## src/rtl/ps2_pkg.sv

```systemverilog
// Shared constants, frame-state encoding and parity helper for the PS/2 key receiver.
package ps2_pkg;

  localparam logic [7:0]  PS2_BREAK      = 8'hF0;
  localparam logic [7:0]  PS2_EXTEND     = 8'hE0;
  localparam int unsigned PS2_FRAME_BITS = 11;

  typedef enum logic [1:0] {
    IDLE,
    DATA,
    PARITY,
    STOP
  } frame_state_t;

  // A frame is good when the 8 data bits plus the parity bit XOR to 1.
  function automatic logic odd_parity_ok(input logic [7:0] data, input logic parity);
    return ^{data, parity};
  endfunction

endpackage

```

## src/rtl/ps2_key_receiver_if.sv

```systemverilog
// PS/2 pins in, decoded key and frame status out.
interface ps2_key_receiver_if;

  logic       Ps2Clk;
  logic       Ps2Data;
  logic [7:0] KeyboardData;
  logic       Enable;
  logic       FrameValid;
  logic       FrameError;

  modport master (
    output Ps2Clk, Ps2Data,
    input  KeyboardData, Enable, FrameValid, FrameError
  );

  modport slave (
    input  Ps2Clk, Ps2Data,
    output KeyboardData, Enable, FrameValid, FrameError
  );

endinterface

```

## src/rtl/ps2_frame_rx.sv

```systemverilog
// Synchronises the PS/2 pins, assembles 11-bit frames on Ps2Clk falling edges and
// reports each completed byte as a single-cycle valid or error strobe.
module ps2_frame_rx
  import ps2_pkg::*;
#(
  parameter int unsigned TIMEOUT_CYCLES = 50000
) (
  input  logic       clk,
  input  logic       rst_n,
  input  logic       ps2_clk,
  input  logic       ps2_data,
  output logic [7:0] rx_byte,
  output logic       rx_valid,
  output logic       rx_error
);

  localparam int unsigned DATA_BITS = PS2_FRAME_BITS - 3;
  localparam int unsigned TW        = (TIMEOUT_CYCLES > 2) ? $clog2(TIMEOUT_CYCLES) : 1;
  localparam logic [TW-1:0] TMO_LAST = TW'(TIMEOUT_CYCLES - 1);
  localparam logic [2:0]    LAST_BIT = 3'(DATA_BITS - 1);

  logic [1:0]    clk_sync;
  logic [1:0]    data_sync;
  logic          clk_prev;
  logic          fall;
  logic          bit_in;

  frame_state_t  state_q;
  frame_state_t  state_d;
  logic [2:0]    bit_cnt_q;
  logic [7:0]    shift_q;
  logic          parity_q;
  logic [TW-1:0] tmo_q;
  logic          tmo_hit;

  // Synchronisers idle high so reset never fakes a falling edge.
  always_ff @(posedge clk or negedge rst_n) begin
    if (!rst_n) begin
      clk_sync  <= '1;
      data_sync <= '1;
      clk_prev  <= 1'b1;
    end else begin
      clk_sync  <= {clk_sync[0], ps2_clk};
      data_sync <= {data_sync[0], ps2_data};
      clk_prev  <= clk_sync[1];
    end
  end

  assign fall    = clk_prev & ~clk_sync[1];
  assign bit_in  = data_sync[1];
  // A falling edge in the terminal-count cycle takes priority over the timeout.
  assign tmo_hit = (state_q != IDLE) && !fall && (tmo_q == TMO_LAST);

  always_ff @(posedge clk or negedge rst_n) begin
    if (!rst_n) begin
      state_q <= IDLE;
    end else begin
      state_q <= state_d;
    end
  end

  always_comb begin
    state_d = state_q;
    if (tmo_hit) begin
      state_d = IDLE;
    end else if (fall) begin
      unique case (state_q)
        IDLE:    if (!bit_in) state_d = DATA;
        DATA:    if (bit_cnt_q == LAST_BIT) state_d = PARITY;
        PARITY:  state_d = STOP;
        STOP:    state_d = IDLE;
        default: state_d = IDLE;
      endcase
    end
  end

  always_ff @(posedge clk or negedge rst_n) begin
    if (!rst_n) begin
      bit_cnt_q <= '0;
      shift_q   <= '0;
      parity_q  <= 1'b0;
      tmo_q     <= '0;
    end else begin
      if (fall || tmo_hit || state_q == IDLE) begin
        tmo_q <= '0;
      end else begin
        tmo_q <= tmo_q + 1'b1;
      end
      if (fall) begin
        unique case (state_q)
          IDLE:    bit_cnt_q <= '0;
          DATA: begin
            shift_q   <= {bit_in, shift_q[7:1]};
            bit_cnt_q <= bit_cnt_q + 1'b1;
          end
          PARITY:  parity_q <= bit_in;
          default: ;
        endcase
      end
    end
  end

  always_comb begin
    rx_byte  = shift_q;
    rx_valid = 1'b0;
    rx_error = tmo_hit;
    if (fall && state_q == STOP) begin
      if (bit_in && odd_parity_ok(shift_q, parity_q)) begin
        rx_valid = 1'b1;
      end else begin
        rx_error = 1'b1;
      end
    end
  end

endmodule

```

## src/rtl/ps2_key_receiver.sv

```systemverilog
// PS/2 keyboard receiver: tracks make/break/extended prefixes on validated bytes and
// presents the currently held non-extended key with a level Enable.
module ps2_key_receiver
  import ps2_pkg::*;
#(
  parameter int unsigned TIMEOUT_CYCLES = 50000
) (
  input  logic               Clock,
  input  logic               Reset_n,
  ps2_key_receiver_if.slave  bus
);

  logic [7:0] rx_byte;
  logic       rx_valid;
  logic       rx_error;

  logic [7:0] key_q;
  logic       en_q;
  logic       brk_q;
  logic       ext_q;
  logic       valid_q;
  logic       error_q;

  ps2_frame_rx #(
    .TIMEOUT_CYCLES(TIMEOUT_CYCLES)
  ) u_frame_rx (
    .clk      (Clock),
    .rst_n    (Reset_n),
    .ps2_clk  (bus.Ps2Clk),
    .ps2_data (bus.Ps2Data),
    .rx_byte  (rx_byte),
    .rx_valid (rx_valid),
    .rx_error (rx_error)
  );

  always_ff @(posedge Clock or negedge Reset_n) begin
    if (!Reset_n) begin
      key_q   <= '0;
      en_q    <= 1'b0;
      brk_q   <= 1'b0;
      ext_q   <= 1'b0;
      valid_q <= 1'b0;
      error_q <= 1'b0;
    end else begin
      valid_q <= rx_valid;
      error_q <= rx_error;
      if (rx_error) begin
        brk_q <= 1'b0;
        ext_q <= 1'b0;
      end else if (rx_valid) begin
        if (rx_byte == PS2_EXTEND) begin
          ext_q <= 1'b1;
        end else if (rx_byte == PS2_BREAK) begin
          brk_q <= 1'b1;
        end else if (ext_q) begin
          // Extended make and extended break both end here; the lookup has no such keys.
          ext_q <= 1'b0;
          brk_q <= 1'b0;
        end else if (brk_q) begin
          brk_q <= 1'b0;
          if (en_q && rx_byte == key_q) begin
            key_q <= '0;
            en_q  <= 1'b0;
          end
        end else begin
          key_q <= rx_byte;
          en_q  <= 1'b1;
        end
      end
    end
  end

  assign bus.KeyboardData = key_q;
  assign bus.Enable       = en_q;
  assign bus.FrameValid   = valid_q;
  assign bus.FrameError   = error_q;

endmodule
```

## src/flat_wrapper.sv

```systemverilog
// flat-port wrapper written by rule: the top's interface ports become plain ports
module ps2_key_receiver_flat import ps2_pkg::*;
#(
  parameter int unsigned TIMEOUT_CYCLES = 50000
)
  (Clock, Reset_n, bus_Ps2Clk, bus_Ps2Data, bus_KeyboardData, bus_Enable, bus_FrameValid, bus_FrameError);
  ps2_key_receiver_if bus_i ();
  input  logic Clock;
  input  logic Reset_n;
  input wire logic [$bits(bus_i.Ps2Clk)-1:0] bus_Ps2Clk;
  input wire logic [$bits(bus_i.Ps2Data)-1:0] bus_Ps2Data;
  output wire logic [$bits(bus_i.KeyboardData)-1:0] bus_KeyboardData;
  output wire logic [$bits(bus_i.Enable)-1:0] bus_Enable;
  output wire logic [$bits(bus_i.FrameValid)-1:0] bus_FrameValid;
  output wire logic [$bits(bus_i.FrameError)-1:0] bus_FrameError;
  assign bus_i.Ps2Clk = bus_Ps2Clk;
  assign bus_i.Ps2Data = bus_Ps2Data;
  assign bus_KeyboardData = bus_i.KeyboardData;
  assign bus_Enable = bus_i.Enable;
  assign bus_FrameValid = bus_i.FrameValid;
  assign bus_FrameError = bus_i.FrameError;
  ps2_key_receiver #(.TIMEOUT_CYCLES(TIMEOUT_CYCLES)) u_core (.Clock(Clock), .Reset_n(Reset_n), .bus(bus_i));
endmodule
```

## config.mk

```make
export PLATFORM = ihp-sg13g2
export DESIGN_NAME = ps2_key_receiver_flat
export DESIGN_NICKNAME = d
export VERILOG_FILES = /design/src/rtl/ps2_pkg.sv /design/src/rtl/ps2_key_receiver_if.sv /design/src/rtl/ps2_frame_rx.sv /design/src/rtl/ps2_key_receiver.sv /design/src/flat_wrapper.sv
export SDC_FILE = /design/constraint.sdc
export NUM_CORES = 1
export LEC_CHECK = 0
export BUFFER_PORTS_ARGS = -buffer_cell sg13g2_buf_1
export CAP_MARGIN = 10
export CORE_UTILIZATION = 59
export DETAILED_ROUTE_END_ITERATION = 12
export HOLD_SLACK_MARGIN = 0.05
export PLACE_DENSITY = 0.79
export RECOVER_POWER = 25
export SKIP_CTS_REPAIR_TIMING = 1
export SLEW_MARGIN = 20
export SYNTH_ARGS = -nofsm -noshare
export SYNTH_HDL_FRONTEND = slang
export SYNTH_SLANG_ARGS = --single-unit
```

## constraint.sdc

```tcl
create_clock -name Clock -period 1.7 [get_ports Clock]
set_input_delay 0.085 -clock Clock [delete_from_list [all_inputs] [get_ports Clock]]
set_output_delay 0.085 -clock Clock [all_outputs]
set_load 0.02 [all_outputs]
```

======== Yosys cells after proc, flatten, opt, wreduce, memory -nomap -nowiden ========
Index checks and enable logic that the tools add are counted.
cells by class
  div/mod/pow operators ................... 0
  shifts and indexed selects .............. 0
  $mul .................................... 0
  mux-type cells .......................... 23
  $add $sub $neg .......................... 2
  magnitude comparators ................... 0
  eq/ne operators ......................... 13
  bitwise gates (word level) .............. 6
  reduce and logical (&&, ||, !) cells .... 21
operators with widths
  operator                 count
  $add A16 B1 Y16 const B  1
  $eq A16 B16 Y1 const B   1
  $eq A8 B8 Y1 const B     2
  $mux W16                 1
  $mux W8                  2
  $mux W1                  14
  $reduce_and A2 Y1        5
  $reduce_xor A9 Y1        1
  $eq A8 B8 Y1             1
  $mux W2                  4
  $pmux W2 S4              1
  $reduce_bool A2 Y1       4
  $ne A3 B3 Y1 const B     2
  $pmux W3 S2              1
  $reduce_and A6 Y1        1
  $logic_and A1 B1 Y1      5
  $not A1 Y1               5
  $eq A2 B2 Y1 const B     2
  $add A3 B1 Y3 const B    1
  $eq A3 B3 Y1 const B     1
  $ne A3 B1 Y1 const B     1
  $reduce_and A3 Y1        1
  $eq A2 B1 Y1 const B     1
  $logic_not A2 Y1         1
  other kinds (5)          6
storage, ports and cells
  logic and storage cells ................. 79
  ROM bits ................................ 0
  bits in writable memories ............... 0
  latch bits .............................. 0
  bits of input ports ..................... 4
  flip-flop bits (word level) ............. 48
  output and inout port bits .............. 11
  memories ................................ 0

======== Logic depth before layout (Yosys ltp) ========
Gate-level depths: netlist (run 1).
  word-level depth ........................ 9
  gate-level depth with buffers ........... 8
  gate-level depth less buffers ........... 6

======== By module ========
Synthesis (run 1) repeated with hierarchy kept, for this count alone.
second synthesis, totals
  cell total of the unflattened synthesis .. 218
  area total of the unflattened synthesis .. 4,147.6 µm²
by module, submodules not included
  module            area each (µm²)  seq. area each (µm²)  times used  cells each
  ps2_frame_rx      3,000.9          1,714.6               1           153
  ps2_key_receiver  1,146.7          636.9                 1           65

======== Worst setup path after synthesis (run 1) ========
No wires, ideal clock.
  path type ............................... flip-flop to flip-flop
  start point ............................. register u_core.u_frame_rx.tmo_q[0]
  end point ............................... register u_core.key_q[0], in the netlist u_core.bus.KeyboardData[0]
  arrival time ............................ 1,130 ps
  stages on the path, launching flop included .. 9
  path buffers ............................ 2
  setup slack ............................. 448 ps
  setup time .............................. 122 ps
  clock period less this slack ............ 1,252 ps
  required time ........................... 1,578 ps
  path through ............................ dfrbpq_1 and4_1 buf_4 nand4_1 nor3_2 inv_2 nand4_1 buf_4 mux2_1
between the ends
  cells in the longest elaborated chain, start to end .. 6
ends and longest elaborated chain
  what                           line                    text
  start: declaration             ps2_frame_rx.sv:33      logic [TW-1:0] tmo_q;
  start signal: assignment       ps2_frame_rx.sv:87      tmo_q <= tmo_q + 1'b1;
  $eq A16 B16 Y1 *               ps2_frame_rx.sv:52      assign tmo_hit = (state_q != IDLE) && !fall && (tmo_q == TMO_LAST);
  $logic_and A1 B1 Y1 *          ps2_frame_rx.sv:52
  $mux W1                        ps2_frame_rx.sv:108     if (bit_in && odd_parity_ok(shift_q, parity_q)) begin
  $mux W1 *                      ps2_frame_rx.sv:107     if (fall && state_q == STOP) begin
  $not A1 Y1 (no line) *         --
  $reduce_and A6 Y1 (no line) *  --
  end signal: assignment         ps2_key_receiver.sv:66  key_q <= rx_byte;
  end: declaration               ps2_key_receiver.sv:17  logic [7:0] key_q;
Every way passes the cells marked *; elsewhere a longest branch is shown, timed or not.
A chain may end at the register's enable or synchronous reset.

======== Final worst setup path (run 1) ========
  start point ............................. register u_core.u_frame_rx.shift_q[3], in the netlist u_core.u_frame_rx.rx_byte[3]
  end point ............................... register u_core.en_q, in the netlist u_core.bus.Enable
between the ends
  elaborated cells on any way between the ends .. 15
  those cells by class .................... eq/ne (4); mux (4); bitwise (3); reduce/logical (4)
RTL lines
  what                         line                    text
  start: declaration           ps2_frame_rx.sv:31      logic [7:0] shift_q;
  start signal: assignment     ps2_frame_rx.sv:93      shift_q <= {bit_in, shift_q[7:1]};
  $reduce_xor A9 Y1            ps2_pkg.sv:17           return ^{data, parity};
  $logic_and A1 B1 Y1          ps2_frame_rx.sv:108
  $mux W1                      ps2_frame_rx.sv:108
  $mux W1                      ps2_frame_rx.sv:107
  named net u_core.rx_valid    ps2_key_receiver.sv:14  logic rx_valid;
  $reduce_and A6 Y1 (no line)  --
  end signal: assignment       ps2_key_receiver.sv:39  en_q <= 1'b0;
  end signal: assignment       ps2_key_receiver.sv:63  en_q <= 1'b0;
  end signal: assignment       ps2_key_receiver.sv:67  en_q <= 1'b1;
  end: declaration             ps2_key_receiver.sv:18  logic en_q;
The timed path passes the listed nets, and every way through them passes these cells.

==> results.cfg, run 1 <==
[floorplanning]
ios = 15
taps = 0
dieArea_um2 = 14100
rows = 21
core_um2 = 6590
initial_core_util = 0.628
die_w_um = 119
die_h_um = 119

[final_layout]
final_cell_mix = dfrbpq_1, buf_1, nor2_1, xnor2_1, mux2_1
fillerInstances = 304
antennaDiodeCount = 0
nNetsFinal = 260
drive_gt1_frac = 0.0630
final_common_cell = dfrbpq_1
syn_to_final_growth_pct = 8.46
fin_cells = 254
final_util = 0.681

[worst_setup_path]
start_kind = flip-flop
crit_start = u_core.u_frame_rx.rx_byte[3]
crit_required_ns = 1.81
r2r-start = u_core.u_frame_rx.rx_byte[3]
end_kind = flip-flop
path_common_cell = xnor2_1
cpMaxStageDelayCell = dfrbpq_1
worst-setup-path-type = flip-flop to flip-flop
crit_family = simple AND/OR/NAND/NOR gates
critPathMaxFanout = 6
slowest_delay_ns = 0.24
cp_num_buf_inv = 1
arrival_ns = 1.55
crit_chain = xnor2_1, xnor2_1, and4_1, mux2_2, nand4_1, buf_4, mux2_1

[cts]
cts_tree = built
htree_levels = 3
cts_sinks = 48
clock_latency_ns = 0.22
clk_pin_slew_ns = 0.04
cts_buffer_depth = 2
cts_buffers = 9
cts_root_buf = buf_4

[yosys]
ys_ff_latch = 48
avgSynthCellArea_um2 = 19.2
synthCells = 216
syn_area_um2 = 4140
ys_types = 30
ys_seq_area_frac = 0.568
yosys_warnings = 1
syn-num-nets = 220

[placement]
dp.cells = 241
port_buffers = 14
gp_congestion = 0.467
dpl.hpwl_mm = 4.15

[power_and_ir_drop]
irDropWorstVdd_mv = 5.26
p_per_area_nw_per_um2 = 737
total_power_w = 0.00331
p_leak_nw = 154

[sta]
setup_tns_ns = 0
skew_ns = 0.00300
tightest_slew_ns = 0.388
period_share = 0.849
maxSlewViolCount = 0
drv_fanout = 0
rsz0062_at_grt = false
fin_crit_ns = 1.44
finalSetupViolCount = 0
slew_headroom = 0.845
fmax_mhz = 693
hold_viol = 0
holdWs_ns = 0.196

[route]
route.antenna.remaining_nets = 0
drc = 0
wl_mm = 5.47
dr.pass1.iters = 4
drtIter0Drc = 100
drt-wirelength-per-cell_um = 21.5
vias = 1510
vias_per_cell = 5.94

[global_route]
grt.overflow.total = 0
grt_max_degree = 9
grt_pass1_vias = 1559
antenna_found_initial = 0
grt_pass1_wl_mm = 9.17
track_usage = 0.0593

[worst_hold_path]
worstHoldStart = u_core.u_frame_rx.clk_sync[0]
hp-class = flip-flop to flip-flop

[run]
maxCapViolations = 0

[run_status]
status = finished, final reports clean
[cell usage after synthesis]
library cell  number  area (µm²)
a21oi_1            5        45.4
or2_2              1        10.9
buf_4              2        29.0
nor2_2             1        10.9
nor3_2             1        16.3
mux2_1            15         272
dfrbpq_1          48        2350
inv_2              1        7.26
xor2_1            12         174
nor2b_2            1        12.7
nand2_1           12        87.1
nor2_1            29         210
a21o_1             2        25.4
xnor2_1           19         276
and2_1             1        9.07
nand3_1            9        81.6
o21ai_1            6        54.4
a22oi_1            3        32.5
or2_1              1        9.07
inv_1             11        59.9
buf_1              3        21.8
nor4_1             1        10.9
mux2_2             1        20.0
buf_2              1        9.07
nand4_1            5        54.4
and4_1             3        43.5
a221oi_1           1        14.5
nor2b_1           11        99.8
nor3_1             7        63.5
nand2b_1           3        27.2
[power breakdown]
part           switching (W)  total [W]  internal, W
registers           0.000195    0.00209      0.00189
logic               0.000395   0.000805     0.000410
clock network       0.000220   0.000414     0.000194
[routing by layer]
layer	global-route usage	wire length (µm)
Metal5	0	0
Metal4	0	105
Metal3	0.0908	2380
Metal2	0.154	2980
[metrics by stage]
stage	setup slack [ns]	instance area [µm²]
floorplan	0.448	4140
global route	0.147	4490
CTS	0.0811	4440
global placement	0.108	4310
finish	0.256	4490
detailed placement	0.105	4310
[flip-flops by register name (all words and copies together) (netlist names)]
signal / cells
u_core.u_frame_rx.clk_sync: 2
u_core.bus.FrameError: 1
u_core.bus.Enable: 1
u_core.u_frame_rx.data_sync: 2
u_core.ext_q: 1
u_core.u_frame_rx.state_q: 2
u_core.u_frame_rx.bit_cnt_q: 3
u_core.u_frame_rx.tmo_q: 16
u_core.bus.FrameValid: 1
u_core.u_frame_rx.clk_prev: 1
u_core.bus.KeyboardData: 8
u_core.u_frame_rx.rx_byte: 8
u_core.brk_q: 1
u_core.u_frame_rx.parity_q: 1
[final cells by class]
cell class | count | area [µm²] | area share
Clock buffer | 9 | 131 | 0.0291
Inverter | 12 | 67.1 | 0.0149
Multi-Input combinational cell | 150 | 1660 | 0.370
Sequential cell | 48 | 2350 | 0.524
Timing Repair Buffer | 35 | 279 | 0.0622
[cells by family after synthesis]
logic type | after synthesis | share of synthesized area
buf+inv | 18 | 0.0307
simple gates | 86 | 0.181
compound gates | 17 | 0.0416
flops | 48 | 0.568
mux | 16 | 0.0706
xor+xnor | 31 | 0.109
[final timing paths]
path,endpoint,slack (ns),cells past startpoint
max reg2reg,u_core.bus.Enable,0.26,7
max,u_core.bus.Enable,0.26,7
min,u_core.u_frame_rx.clk_sync[1],0.20,0
min reg2reg,u_core.u_frame_rx.clk_sync[1],0.20,0
min in group asynchronous,u_core.bus.Enable,0.22,2
max in group asynchronous,u_core.u_frame_rx.bit_cnt_q[0],1.15,3
[worst register-to-register path: cells and delay by family, from the launching register on]
kind | cells | stage delay, ns
buffers and inverters | 1 | 0.16
muxes | 2 | 0.25
and+or+nand+nor | 2 | 0.39
DFF | 1 | 0.24
xor gates and xnor gates | 2 | 0.29
No activity file was read; power rests on OpenSTA's default activity.
==> run 2, diff against run 1 <==
==> constraint.sdc (replaced) <==
create_clock -name Clock -period 1.4 [get_ports Clock]
set_input_delay 0.07 -clock Clock [delete_from_list [all_inputs] [get_ports Clock]]
set_output_delay 0.07 -clock Clock [all_outputs]
set_load 0.02 [all_outputs]
==> results.cfg, run 2 (synthesis results as in run 1) <==
[run_status]
status = finished, final reports clean

[global_route]
grt.overflow.total = 0
metal4_usage = 0
track_usage = 0.0617
antenna_found_initial = 0
use_metal3 = 0.0936
grt-busiest-layer = Metal2
grt_pass1_vias = 1588
grt_max_degree = 9
grt_pass1_wl_mm = 9.69
gr-usage-metal2 = 0.161

[route]
metal3_length_mm = 2.36
drt-wirelength-per-cell_um = 21.6
wl_mm = 5.66
drc = 0
vias = 1483
vias_per_cell = 5.66
dr.pass1.iters = 4
routed-wl-metal4_um = 31
drtIter0Drc = 70
route.antenna.remaining_nets = 0
wl_metal2_mm = 3.27

[cts]
cts_sinks = 48
cts_buffer_depth = 2
cts_tree = built
cts_root_buf = buf_4
clock_latency_ns = 0.22
clk_pin_slew_ns = 0.04
htree_levels = 3
cts_buffers = 9

[worst_setup_path]
cpMaxStageDelayCell = dfrbpq_2
crit_required_ns = 1.50
crit_chain = xnor2_1, xnor2_1, and4_1, mux2_2, nand4_1, buf_4, mux2_1
path_common_cell = xnor2_1
slowest_delay_ns = 0.21
end_kind = flip-flop
start_kind = flip-flop
critPathMaxFanout = 8
r2r-start = u_core.u_frame_rx.rx_byte[3]
reg2reg_to = u_core.bus.KeyboardData[0]
ff2ff_setup_slack_ns = 0.11
worst-setup-path-type = flip-flop to flip-flop
arrival_ns = 1.40
reg2reg_depth = 7
crit_start = u_core.u_frame_rx.rx_byte[3]

[final_layout]
syn_to_final_growth_pct = 10.2
drive_gt1_frac = 0.0916
antennaDiodeCount = 0
fillerInstances = 330
final_cell_mix = dfrbpq_1, buf_1, nor2_1, xnor2_1, mux2_1
largest_reg_flops = 16
nNetsFinal = 268
final_common_cell = dfrbpq_1
regMostFlops = u_core.u_frame_rx.tmo_q

[worst_hold_path]
hp-class = primary input to async pin

[placement]
port_buffers = 14
post-place-ws_ns = 0.0670
gp_congestion = 0.454
dpl.hpwl_mm = 4.35

[sta]
rsz0062_at_grt = false
setup_ws_ns = 0.107
fmax_mhz = 774
finalSetupViolCount = 0
drv_fanout = 0
hold_viol = 0
tightest_slew_ns = 0.216
skew_ns = 0.00723
fin_crit_ns = 1.29
period_share = 0.923
maxSlewViolCount = 0
setup_tns_ns = 0
holdWs_ns = 0.186
slew_headroom = 0.914

[run]
maxCapViolations = 0

[power_and_ir_drop]
p_per_area_nw_per_um2 = 891
irDropWorstVdd_mv = 5.43
p_leak_nw = 145
total_power_w = 0.00407

[floorplanning]
core_um2 = 6590
die_w_um = 119
taps = 0
initial_core_util = 0.628
die_h_um = 119
dieArea_um2 = 14100
ios = 15
rows = 21
-- run 2: cell count changes in the layout (fill, tap and decap cells not counted), sizes merged --
cell,change
buf,+8
-- run 2: cell type report --
| class | instances | area [µm²] | area share |
|---|---|---|---|
| timing repair buffer | 43 | 343 | 0.0751 |
| clock buffer | 9 | 131 | 0.0286 |
| inverter | 12 | 67.1 | 0.0147 |
| sequential | 48 | 2360 | 0.517 |
| multi-input combinational | 150 | 1660 | 0.364 |
-- run 2: routing by layer --
metal	part of all wire	vias up
Metal1	-	853
Metal2	0.58	622
Metal3	0.42	8
Metal4	0.0055	0
Metal5	0	-
-- run 2: through the flow --
step	cell area [µm²]	cells	utilization
final	4560	262	0.692
after floorplan	4140	216	-
after CTS	4530	260	0.686
after global routing	4560	262	0.692
after global placement	4390	251	0.667
after detailed placement	4390	251	0.667
-- run 2: how the worst max path moves through the flow --
stage	endpoint	slack, ns	cells after the start
finish	u_core.bus.KeyboardData[0]	0.11	7
global route	u_core.u_frame_rx.rx_byte[4]	0.001	8
CTS	u_core.bus.KeyboardData[4]	0.06	7
detailed placement	u_core.bus.KeyboardData[4]	0.07	7
global placement	u_core.bus.KeyboardData[1]	0.08	7
floorplan	u_core.bus.KeyboardData[1]	0.15	8
-- run 2: report_power, final --
part / total [W] / switching, W / internal, W
Clock: 0.000504 / 0.000268 / 0.000236
Sequential: 0.00252 / 0.000212 / 0.00231
Combinational: 0.00104 / 0.000511 / 0.000527
-- run 2: worst max-delay path: cells and delay by family, from the launching register on --
kind	cells	cell delay [ns]
simple gates	2	0.32
xor+xnor	2	0.26
mux	2	0.23
flops	1	0.21
buf+inv	1	0.15
==> run 3, diff against run 2 <==
--- a/config.mk
+++ b/config.mk
@@ -10,7 +10,7 @@
 export CORE_UTILIZATION = 59
 export DETAILED_ROUTE_END_ITERATION = 12
 export HOLD_SLACK_MARGIN = 0.05
-export PLACE_DENSITY = 0.79
+export PLACE_DENSITY = 0.81
 export RECOVER_POWER = 25
 export SKIP_CTS_REPAIR_TIMING = 1
 export SLEW_MARGIN = 20
==> results.cfg, run 3 (synthesis results as in run 1) <==
[run_status]
status = finished, final reports clean

[floorplanning]
die_w_um = 119
taps = 0
core_um2 = 6590
dieArea_um2 = 14100
ios = 15
rows = 21
die_h_um = 119
initial_core_util = 0.628

[sta]
finalSetupViolCount = 0
skew_ns = 0.00811
drv_fanout = 0
slew_headroom = 0.909
fin_crit_ns = 1.30
rsz0062_at_grt = false
period_share = 0.932
hold_viol = 0
setup_tns_ns = 0
maxSlewViolCount = 0
fmax_mhz = 767
tightest_slew_ns = 0.228

[worst_setup_path]
end_kind = flip-flop
worst-setup-path-type = flip-flop to flip-flop
arrival_ns = 1.41
reg2reg_depth = 7
slowest_delay_ns = 0.23
start_kind = flip-flop
path_common_cell = xnor2_1
crit_required_ns = 1.51
critPathMaxFanout = 7
cpMaxStageDelayCell = dfrbpq_2
crit_chain = xnor2_1, xnor2_1, xnor2_1, mux2_2, nand4_1, buf_2, mux2_1

[power_and_ir_drop]
p_per_area_nw_per_um2 = 900
irDropWorstVdd_mv = 8.08
p_leak_nw = 150

[global_route]
grt_pass1_wl_mm = 9.56
antenna_found_initial = 0
grt_pass1_vias = 1684
grt.overflow.total = 0
grt_max_degree = 9
track_usage = 0.0605

[final_layout]
final_cell_mix = dfrbpq_1, buf_1, nor2_1, xnor2_1, mux2_1
fin_area_um2 = 4540
regMostFlops = u_core.u_frame_rx.tmo_q
antennaDiodeCount = 0
final_common_cell = dfrbpq_1
nNetsFinal = 266
syn_to_final_growth_pct = 9.60
final_util = 0.688
largest_reg_flops = 16
fillerInstances = 310
drive_gt1_frac = 0.0808

[cts]
cts_root_buf = buf_4
clock_latency_ns = 0.23
cts_tree = built
htree_levels = 3
cts_buffer_depth = 2
clk_pin_slew_ns = 0.04
cts_sinks = 48
cts_buffers = 9

[placement]
port_buffers = 14
dpl.hpwl_mm = 4.24
gp_congestion = 0.455
placed_area_um2 = 4370

[run]
maxCapViolations = 0

[route]
drc = 0
wl_mm = 5.59
dr.pass1.iters = 4
vias = 1533
vias_per_cell = 5.90
drt-wirelength-per-cell_um = 21.5
drtIter0Drc = 65
route.antenna.remaining_nets = 0

[worst_hold_path]
hp-class = primary input to async pin
==> run 3: cell count changes in the layout (fill, tap and decap cells not counted) <==
| cell | before | now |
|---|---|---|
| dfrbpq_1 | 43 | 44 |
| buf_4 | 10 | 9 |
| buf_2 | 3 | 2 |
| dfrbpq_2 | 5 | 4 |
==> run 3: final timing paths <==
path | startpoint | end | slack (ns)
worst max-delay path | u_core.u_frame_rx.rx_byte[6] | u_core.bus.KeyboardData[2] | 0.1
worst min-delay path | Reset_n | u_core.u_frame_rx.data_sync[0] | 0.09
worst max register to register | u_core.u_frame_rx.rx_byte[6] | u_core.bus.KeyboardData[2] | 0.1
worst min register to register | u_core.u_frame_rx.clk_sync[0] | u_core.u_frame_rx.clk_sync[1] | 0.20
max in group asynchronous | Reset_n | u_core.u_frame_rx.tmo_q[7] | 0.79
min in group Clock | u_core.u_frame_rx.clk_sync[0] | u_core.u_frame_rx.clk_sync[1] | 0.20
==> run 3: metrics by stage <==
step	total power [W]	setup slack, ns	hold WS (ns)	std cells
finish	0.00408	0.0955	0.0914	260
global route	0.00430	0.00279	0.0823	260
CTS	0.00407	0.0420	-0.0642	257
detailed placement	0.00356	0.0793	0.180	248
global placement	0.00354	0.110	0.180	248
floorplan	0.00328	0.148	0.121	216
==> run 3: final cells by class <==
class	count	area, µm²	area share
Inverter	12	67.1	0.0148
Clock buffer	9	131	0.0288
Sequential cell	48	2360	0.520
Multi-Input combinational cell	150	1660	0.366
Timing Repair Buffer	41	319	0.0704
==> run 3: layer usage <==
layer   up-vias  part of all wire  global-route usage  wire length, µm
Metal5        -                 0                   0                0
Metal4        0             0.011                   0               61
Metal3        9              0.46              0.0969             2570
Metal2      677              0.53               0.152             2960
Metal1      847                 -                   -                -
==> run 3: power by group <==
part	internal, W	total [W]	switching (W)
Sequential	0.00231	0.00253	0.000218
Clock	0.000236	0.000516	0.000279
Combinational	0.000529	0.00104	0.000513
Total	0.00307	0.00408	0.00101
==> run 3: worst max-delay path, delay by kind of cell (launching register included) <==
family / cells / cell delay, ns
buffers and inverters: 1 / 0.14
flip-flops: 1 / 0.23
multiplexers: 2 / 0.39
AND/OR/NAND/NOR: 1 / 0.05
XOR/XNOR: 3 / 0.37
